### src/rtl/pipelined_group_subtractor.sv
// Group-pipelined ripple-borrow subtractor: one GROUP_SIZE-bit group per stage, valid/ready flow control.
// Define SUB_OVERFLOW_EN to add the pipelined two's-complement overflow output Ovf.
module pipelined_group_subtractor #(
  parameter int unsigned N          = 16,
  parameter int unsigned GROUP_SIZE = 4
) (
  input  logic         clk,
  input  logic         rst,
  input  logic [N-1:0] A,
  input  logic [N-1:0] B,
  input  logic         Bin,
  input  logic         in_valid,
  output logic         in_ready,
  output logic [N-1:0] Diff,
  output logic         Bout,
  output logic         out_valid,
  input  logic         out_ready
`ifdef SUB_OVERFLOW_EN
  ,
  output logic         Ovf
`endif
);

  localparam int unsigned GS     = GROUP_SIZE;
  localparam int unsigned GROUPS = N / GROUP_SIZE;

  // Whole pipeline moves as one; a stalled output freezes every stage.
  logic advance;
  assign advance  = !out_valid || out_ready;
  assign in_ready = advance;

  for (genvar g = 0; g < GROUPS; g++) begin : g_stage
    // Stage g sees only the operand bits from its own group upward.
    localparam int unsigned IW = N - g * GS;
    localparam int unsigned DW = (g + 1) * GS;

    logic [IW-1:0] a_in;
    logic [IW-1:0] b_in;
    logic          br_in;
    logic          v_in;
    logic [GS:0]   bc;
    logic [GS-1:0] dg;
    logic [DW-1:0] d_d;
    logic [DW-1:0] d_q;
    logic          br_q;
    logic          v_q;

    if (g == 0) begin : g_src
      assign a_in  = A;
      assign b_in  = B;
      assign br_in = Bin;
      assign v_in  = in_valid;
      assign d_d   = dg;
    end else begin : g_src
      assign a_in  = g_stage[g-1].g_fwd.a_q;
      assign b_in  = g_stage[g-1].g_fwd.b_q;
      assign br_in = g_stage[g-1].br_q;
      assign v_in  = g_stage[g-1].v_q;
      assign d_d   = {dg, g_stage[g-1].d_q};
    end

    assign bc[0] = br_in;
    for (genvar i = 0; i < GS; i++) begin : g_bit
      assign dg[i]   = a_in[i] ^ b_in[i] ^ bc[i];
      assign bc[i+1] = (~a_in[i] & b_in[i]) | (~(a_in[i] ^ b_in[i]) & bc[i]);
    end

    always_ff @(posedge clk) begin
      if (rst) begin
        v_q  <= 1'b0;
        br_q <= 1'b0;
        d_q  <= '0;
      end else if (advance) begin
        v_q  <= v_in;
        br_q <= bc[GS];
        d_q  <= d_d;
      end
    end

    if (g < GROUPS - 1) begin : g_fwd
      localparam int unsigned UW = IW - GS;
      logic [UW-1:0] a_q;
      logic [UW-1:0] b_q;

      always_ff @(posedge clk) begin
        if (rst) begin
          a_q <= '0;
          b_q <= '0;
        end else if (advance) begin
          a_q <= a_in[IW-1:GS];
          b_q <= b_in[IW-1:GS];
        end
      end
    end
  end

  assign out_valid = g_stage[GROUPS-1].v_q;
  assign Diff      = g_stage[GROUPS-1].d_q;
  assign Bout      = g_stage[GROUPS-1].br_q;

`ifdef SUB_OVERFLOW_EN
  // Overflow is decided in the top stage, where the sign bits are still on hand.
  logic ovf_d;
  logic ovf_q;

  assign ovf_d = (g_stage[GROUPS-1].a_in[GS-1] != g_stage[GROUPS-1].b_in[GS-1]) &&
                 (g_stage[GROUPS-1].dg[GS-1]   != g_stage[GROUPS-1].a_in[GS-1]);

  always_ff @(posedge clk) begin
    if (rst) begin
      ovf_q <= 1'b0;
    end else if (advance) begin
      ovf_q <= ovf_d;
    end
  end

  assign Ovf = ovf_q;
`endif

endmodule
### config.mk
export PLATFORM = ihp-sg13g2
export DESIGN_NAME = pipelined_group_subtractor
export DESIGN_NICKNAME = d
export VERILOG_FILES = /design/src/rtl/pipelined_group_subtractor.sv
export SDC_FILE = /design/constraint.sdc
export NUM_CORES = 1
export LEC_CHECK = 0
export BUFFER_PORTS_ARGS = -buffer_cell sg13g2_buf_1
export CAP_MARGIN = 30
export CORE_ASPECT_RATIO = 0.5
export CORE_MARGIN = 25
export CORE_UTILIZATION = 62
export CTS_CLUSTER_DIAMETER = 50
export DETAILED_ROUTE_END_ITERATION = 10
export PLACE_DENSITY = 0.87
export SYNTH_ARGS = -nofsm -noshare
export SYNTH_HDL_FRONTEND = slang
export SYNTH_SLANG_ARGS = --single-unit
### constraint.sdc
create_clock -name clk -period 1.6 [get_ports clk]
set_input_delay 0.24 -clock clk [delete_from_list [all_inputs] [get_ports clk]]
set_output_delay 0.24 -clock clk [all_outputs]
set_load 0.05 [all_outputs]
==> metrics.txt, run 1 <==
outcome=finished, violations left; failing checks=fanout limit; Fmax achieved=758 MHz; CTS tree=built; GRT overflow=0; # placed instances=684; synth warn=1; vias in the first global route=3929; final core occ=0.793; crit path launch type=flip-flop; RSZ-0062 raised after global routing=false; Num CTS Buffers=17; Slew Limit Headroom=0.867; crit path max fanout=8; Placer Congestion=0.498; n_diodes=0; compound-gate portion of the synthesized area=0.138; antenna viol nets, final=0; setup TNS after final layout=0 ns; Die X=214 µm; die area=28200 µm²; Metal4 wire len=578 µm; HP Class=in -> reg; clock tree buffer depth=2; number of port buffers=55; simple-gate area share of the yosys netlist=0.226; clk sink count=96; WL final=14700 µm; Synth Instances=514; synthesized area=8310 µm²; Setup Crit Path Kind=reg -> out; sequential share of the synthesized area=0.566; crit path cell chain=nor2b_2, inv_2, buf_1, buf_8; Via density=5.43; pin count of the biggest net entering global routing=17; # IOs=56; H-tree depth=4; GRT Total Usage=0.0732; WL Metal3=6030 µm; Critical Path RT=1.36 ns; crit path buf inv count=3; initial antenna violation count=0; drt drc=0; clock slew at reported path FFs=0.03 ns; largest family of logic cells by synthesized area=simple AND/OR/NAND/NOR gates; Root Driver=buf_8; worst vdd ir=9.39 mV; delay-heaviest family, CP=buffers and inverters; first-pass GRT wire length=24100 µm; detailed-route via count=3805; core area=13000 µm²; placed instance area=9520 µm²; Reg area=4700 µm²; leakage=0.229 µW; mean post-synth cell area=16.2 µm²; fin crit share=0.825; Hold Buf Count CTS=0; synth top area cells=dfrbpq_1, nand2_1, a21oi_1; Least-Margin Pin Slew=0.334 ns; WL/cell=20.9 µm; max_cap viols=0; Setup crit end kind=output port; drt pass-1 iters=4; row cnt=21; cell taking the most area after synthesis=dfrbpq_1; Final min period=1.32 ns; wl on Metal2=8070 µm; Synth-to-Final Area Change=23.7%; # fillers=531; DR iter-0 viols=238; Finished Cell Area=10300 µm²; multi-input logic area=3280 µm²; Fin. Hold Viols=0; post-synthesis xor/xnor area fraction=0.0315; Synth top area share=0.566; Post-Layout Cell Count=701; n_taps=0; Post-DP HPWL=11100 µm; share of cells above drive strength 1=0.0385; synthesis-stage register bit count=96; pins over their fanout limit=1; Die Ht=132 µm; Power Density=587 nW/µm²; # setup viols final=0; clock skew=0.0129 ns; Clock Latency Late Sink=0.30 ns; Post-CTS Resized=0; post-CTS setup repair buffer count=0; Worst path max stage delay=0.19 ns; slowest CP cell=nor2b_2; Slew Viols, Final=0; initial core utilization=0.641; multiplexer area fraction after synthesis=0; Yosys cell types=26; crit path DAT=1.08 ns; total power draw=6030 µW; Final Net Count=740
cells in the final DEF (no fill, tap or decap):
cell type,netlist,layout
o21ai_1,17,17
inv_1,9,9
nor2b_2,5,5
buf_2,12,1
xnor2_1,16,16
a21o_1,3,3
buf_1,17,104
nand3_1,14,14
buf_8,0,2
nand2_1,170,170
nand4_1,3,3
a221oi_1,3,3
nor2_1,3,3
nand2b_1,21,21
nor2b_1,4,4
dfrbpq_1,96,96
or3_2,1,1
inv_2,1,1
nor3_1,3,3
buf_16,0,16
tiehi,1,96
nand3b_1,3,3
xor2_1,2,2
nand2b_2,1,1
a21oi_1,100,100
or3_1,3,3
and2_1,4,4
layer usage:
metal / part of all wire / up-vias / track usage
Metal1: - / 2057 / -
Metal5: 0 / - / 0
Metal4: 0.039 / 0 / 0.00156
Metal2: 0.55 / 1639 / 0.189
Metal3: 0.41 / 109 / 0.111
cell type report:
cell class                      count  area share
Sequential cell                    96       0.458
Multi-Input combinational cell    376       0.319
Timing Repair Buffer              106      0.0767
Clock buffer                       17      0.0730
Tie cell                           96      0.0678
Inverter                           10     0.00548
sequential cells by signal, indices dropped and copies added, names as in the netlist:
name	cells
g_stage.g_fwd.b_q	24
g_stage.v_q	3
g_stage.d_q	24
Diff	16
g_stage.br_q	3
out_valid	1
g_stage.g_fwd.a_q	24
Bout	1
kinds of logic (layout without fill, tap and decap cells):
kind of cell              after synthesis  in the layout
AOI/OAI and AO/OA                     123            123
xor gates and xnor gates               18             18
buffers and inverters                  41            133
DFF                                    96             96
other                                   1             96
and+or+nand+nor                       235            235
power breakdown:
group / total [µW] / internal [µW] / switching, µW
clock network: 2180 / 1500 / 688
registers: 3480 / 3420 / 56.8
logic: 369 / 135 / 234
final timing paths:
check / start / slack (ns) / cells after the start / endpoint
worst max-delay path: out_valid / 0.28 / 4 / in_ready
worst min-delay path: B[4] / 0.11 / 3 / g_stage[0].g_fwd.b_q[0]
worst max register to register: out_valid / 0.36 / 6 / g_stage[1].d_q[3]
worst min register to register: g_stage[2].v_q / 0.29 / 2 / g_stage[2].v_q
worst reg2reg max path, stage by stage, from the launching register on:
cell and delay (ns):
dfrbpq_1 0.18, nor2b_2 0.19, buf_2 0.17, buf_1 0.17
buf_1 0.20, nand2_1 0.10, a21oi_1 0.09
cell usage after synthesis (all sizes together):
master / n
nand2: 170
a21oi: 100
nor2b: 9
o21ai: 17
tiehi: 1
nand3b: 3
nand4: 3
xnor2: 16
nand3: 14
xor2: 2
buf: 31
inv: 10
or3: 4
and2: 4
nand2b: 22
nor3: 3
nor2: 3
a221oi: 3
dfrbpq: 96
a21o: 3
through the flow:
| stage | hold WS [ns] | setup slack [ns] |
|---|---|---|
| 2_1_floorplan | 0.270 | 0.554 |
| 3_3_place_gp | 0.279 | 0.388 |
| 3_5_place_dp | 0.285 | 0.320 |
| 4_1_cts | 0.101 | 0.276 |
| 5_1_grt | 0.104 | 0.192 |
| 6_report | 0.109 | 0.280 |
No activity file was read; power rests on OpenSTA's default activity.
==> run 2: changes to the inputs <==
Settings changed: CORE_UTILIZATION 62 to 58, PLACE_DENSITY 0.87 to 0.82.
Clock period 1.6 ns to 1.29 ns, I/O delays scaled along.
==> metrics.txt, run 2 (synthesis results as in run 1) <==
setup ws final=0.110 ns; setup TNS after final layout=0 ns; clock group share of total power=0.361; RR Startpoint=g_stage[2].g_fwd.a_q[0]; Via density=5.28; Setup crit end kind=output port; fin crit share=0.914; crit path DAT=0.99 ns; Die Ht=135 µm; Slew Viols, Final=0; Num CTS Buffers=17; Seq pwr share=0.578; initial antenna violation count=0; Die X=219 µm; R2R cell count=5; # setup viols final=0; Least-Margin Pin Slew=0.332 ns; sw frac=0.160; Synth-to-Final Area Change=24.6%; Critical Path RT=1.10 ns; Worst Setup EP=in_ready; H-tree depth=4; Setup Crit Path Kind=reg -> out; first-pass GRT wire length=23000 µm; drt drc=0; Fmax achieved=848 MHz; r2r endpoint=Bout; max_cap viols=0; Root Driver=buf_8; placed instance area=9570 µm²; crit path launch type=flip-flop; pin count of the biggest net entering global routing=17; worst vdd ir=8.54 mV; share of cells above drive strength 1=0.0539; Final Net Count=744; Critical Path Source=out_valid; clock tree buffer depth=2; Worst R2R Setup Slack=0.17 ns; Clock Latency Late Sink=0.29 ns; CTS tree=built; RSZ-0062 raised after global routing=false; outcome=finished, violations left; Placer Congestion=0.488; n_diodes=0; top flop regs=g_stage.d_q: 24 flops, g_stage.g_fwd.a_q: 24 flops, g_stage.g_fwd.b_q: 24 flops; die area=29500 µm²; Final min period=1.18 ns; leakage=0.284 µW; WL final=14200 µm; Fin. Hold Viols=0; failing checks=fanout limit; clock skew=0.00305 ns; DR iter-0 viols=218; Place WS=0.186 ns; Slew Limit Headroom=0.868; Pint=6260 µW; GRT overflow=0; Finished Cell Area=10300 µm²; drt pass-1 iters=5; crit path max fanout=8; Power Density=721 nW/µm²; commonest non-fill, non-tap cell in the layout=nand2_1; WL/cell=20.1 µm; pins over their fanout limit=1; combinational share of power=0.061; most frequent cells in the layout=nand2_1, a21oi_1, buf_1; Hold Buf Count CTS=0; clk sink count=96; detailed-route via count=3723; antenna viol nets, final=0; Psw=1190 µW; hold depth=3; GRT Total Usage=0.0671; # IOs=56; number of port buffers=55; vias in the first global route=3879; Post-DP HPWL=11300 µm; core area=14000 µm²; final core occ=0.738; initial core utilization=0.593; n_taps=0; HP Class=in -> reg; row cnt=22; clock slew at reported path FFs=0.03 ns
-- run 2: changes by cell type in the layout (fill, tap and decap cells not counted), sizes merged --
cell,before,now
buf,123,127
-- run 2: worst min-delay path by stage --
stage / startpoint / endpoint / slack [ns]
after floorplan: g_stage[2].v_q / out_valid / 0.27
after global placement: g_stage[2].v_q / out_valid / 0.28
after detailed placement: g_stage[2].v_q / out_valid / 0.28
after CTS: in_valid / g_stage[0].v_q / 0.05
after global routing: A[8] / g_stage[0].g_fwd.a_q[4] / 0.05
final: in_valid / g_stage[0].v_q / 0.07
-- run 2: what timing repair did --
item	CTS	global route
setup buffers	0	3
setup endpoints to repair	0	1
resized for setup	0	1
-- run 2: metrics by stage --
step	instances	hold WS, ns	total power, µW
floorplan	609	0.270	4650
global placement	685	0.280	4770
detailed placement	685	0.282	4790
CTS	702	0.0524	7500
global route	705	0.0486	7680
finish	705	0.0712	7460
-- run 2: critical path, stage by stage (launching register included) --
cell,delay (ns)
dfrbpq_1,0.18
nor2b_2,0.15
inv_2,0.06
buf_4,0.10
buf_2,0.10
buf_8,0.10
-- run 2: per-layer routing --
layer   up-vias  share of wire  global-route usage  wire length (µm)
Metal5        -              0                   0                 0
Metal3       46           0.43               0.109              6140
Metal1     2057              -                   -                 -
Metal2     1620           0.54               0.167              7680
Metal4        0          0.026                   0               365
-- run 2: power by group through the flow --
stage | Combinational [µW] | Sequential [µW] | Clock (µW)
2_1_floorplan | 279 | 4370 | 0
3_3_place_gp | 435 | 4340 | 0
3_5_place_dp | 448 | 4340 | 0
4_1_cts | 452 | 4310 | 2740
5_1_grt | 512 | 4320 | 2850
6_report | 456 | 4310 | 2690
-- run 2: final cells by class --
cell class | count | area (µm²)
multi-input combinational | 376 | 3280
tie | 96 | 697
timing repair buffer | 110 | 862
inverter | 10 | 56.2
sequential | 96 | 4700
clock buffer | 17 | 749
fill | 646 | 3670
==> run 3: changes to the inputs <==
Settings changed: ABC_AREA from default to 1.
==> metrics.txt, run 3 <==
leakage=0.261 µW; most frequent cells in the layout=a21oi_1, buf_1, dfrbpq_1, tiehi, o21ai_1; most frequent cell after synthesis=a21oi_1; hold_ws=0.104 ns; top flop regs=g_stage.d_q: 24 flops, g_stage.g_fwd.a_q: 24 flops, g_stage.g_fwd.b_q: 24 flops; Worst R2R Setup Slack=0.15 ns; Root Driver=buf_8; Yosys cell types=20; n_taps=0; Power Density=755 nW/µm²; synth top area cells=dfrbpq_1, a21oi_1, o21ai_1; WL final=14200 µm; row cnt=21; HP Class=in -> reg; Critical Path Source=out_valid; delay-heaviest family, CP=buffers and inverters; Fmax achieved=841 MHz; n_diodes=0; CTS tree=built; failing checks=fanout limit; RSZ-0062 raised after global routing=false; clock skew=0.00490 ns; Placer Congestion=0.474; first-pass GRT wire length=22500 µm; slowest CP cell=dfrbpq_1; Commonest cells post-synth=a21oi_1, dfrbpq_1, o21ai_1; Worst path max stage delay=0.18 ns; Die Ht=134 µm; clk sink count=96; # fillers=564; Slew Viols, Final=0; clock tree buffer depth=2; Hold Buf Count CTS=0; Synth Instances=475; Die X=217 µm; initial core utilization=0.613; worst vdd ir=9.35 mV; setup TNS after final layout=0 ns; Final Net Count=708; r2r endpoint=g_stage[0].g_fwd.a_q[8]; synthesis-stage register bit count=96; Post-DP HPWL=10800 µm; commonest non-fill, non-tap cell in the layout=a21oi_1; die area=29000 µm²; mean post-synth cell area=17.1 µm²; Hold EP=g_stage[0].g_fwd.a_q[3]; crit path cell chain=nor2b_2, buf_8, inv_4, buf_8, buf_8, buf_8; RR Startpoint=out_valid; pin count of the biggest net entering global routing=17; Setup crit end kind=output port; Post-Layout Cell Count=669; number of port buffers=55; share of cells above drive strength 1=0.105; dominant synthesized flop cell=dfrbpq_1; HP Start=A[7]; initial antenna violation count=0; total power draw=7660 µW; Via density=5.22; hold depth=3; Num CTS Buffers=17; max_cap viols=0; CP dominant cell by count=buf_8; # placed instances=651; Final min period=1.19 ns; # setup viols final=0; fin crit share=0.922; antenna viol nets, final=0; clock slew at reported path FFs=0.03 ns; Synth top area share=0.581; drt pass-1 iters=4; drt drc=0; # IOs=56; GRT overflow=0; H-tree depth=4; vias in the first global route=3631; sequential share of the synthesized area=0.581; DR iter-0 viols=217; Least-Margin Pin Slew=0.247 ns; crit path launch type=flip-flop; R2R cell count=8; Fin. Hold Viols=0; outcome=finished, violations left; synth warn=1; Setup Crit Path Kind=reg -> out; Slew Limit Headroom=0.901; cell taking the most area after synthesis=dfrbpq_1; core area=13200 µm²; Synth-to-Final Area Change=25.2%; GRT Total Usage=0.0676; crit path DAT=1.00 ns; pins over their fanout limit=1; Critical Path RT=1.10 ns; Clock Latency Late Sink=0.29 ns; synthesized area=8100 µm²; detailed-route via count=3495; crit path buf inv count=5; WL/cell=21.2 µm; crit path max fanout=8
[run 3: area by class of cell]
class | instances | area, µm² | area share
Clock buffer | 17 | 749 | 0.0739
Inverter | 68 | 397 | 0.0392
Multi-Input combinational cell | 280 | 2690 | 0.265
Sequential cell | 96 | 4700 | 0.464
Tie cell | 96 | 697 | 0.0687
Timing Repair Buffer | 112 | 913 | 0.0900
[run 3: kinds of logic (layout without fill, tap and decap cells)]
family	count (synthesis)	after routing	share of synthesized area
other cells	1	96	0.000896
buf+inv	98	197	0.0876
flops	96	96	0.581
simple gates	65	65	0.0768
xor+xnor	20	20	0.0358
compound gates	195	195	0.218
[run 3: timing repair]
item                                    in CTS  in global routing
endpoints found under the setup margin       1                  1
gates resized for setup                      3                  2
setup buffers                                0                  1
[run 3: worst max path at each step]
stage,endpoint,slack (ns),cells past startpoint
CTS,in_ready,0.02,6
floorplan,g_stage[1].d_q[3],0.29,7
finish,in_ready,0.10,6
global placement,Diff[2],0.18,8
global route,in_ready,0.01,6
detailed placement,Diff[1],0.15,8
[run 3: through the flow]
step                instance area, µm²  utilization  setup slack, ns
floorplan                         8790            -            0.288
global placement                  9350        0.707            0.177
detailed placement                9360        0.708            0.154
CTS                              10100        0.765           0.0170
global route                     10100        0.767           0.0120
finish                           10100        0.767            0.100
[run 3: worst min-delay path, stage by stage]
cell and delay, ns:
buf_1 0.05, o21ai_1 0.09, a21oi_1 0.03
[run 3: report_power, final]
group | switching, µW | total (µW) | internal (µW)
sequential | 74.6 | 4370 | 4300
clock | 844 | 2700 | 1850
combinational | 392 | 591 | 199
total | 1310 | 7660 | 6350
[run 3: per-layer routing]
layer	track usage	share of wire	wire length, µm	up-vias
Metal1	-	-	-	1924
Metal2	0.169	0.53	7560	1504
Metal3	0.108	0.43	6100	65
Metal4	0.00154	0.032	446	2
Metal5	0	0.0028	40	-
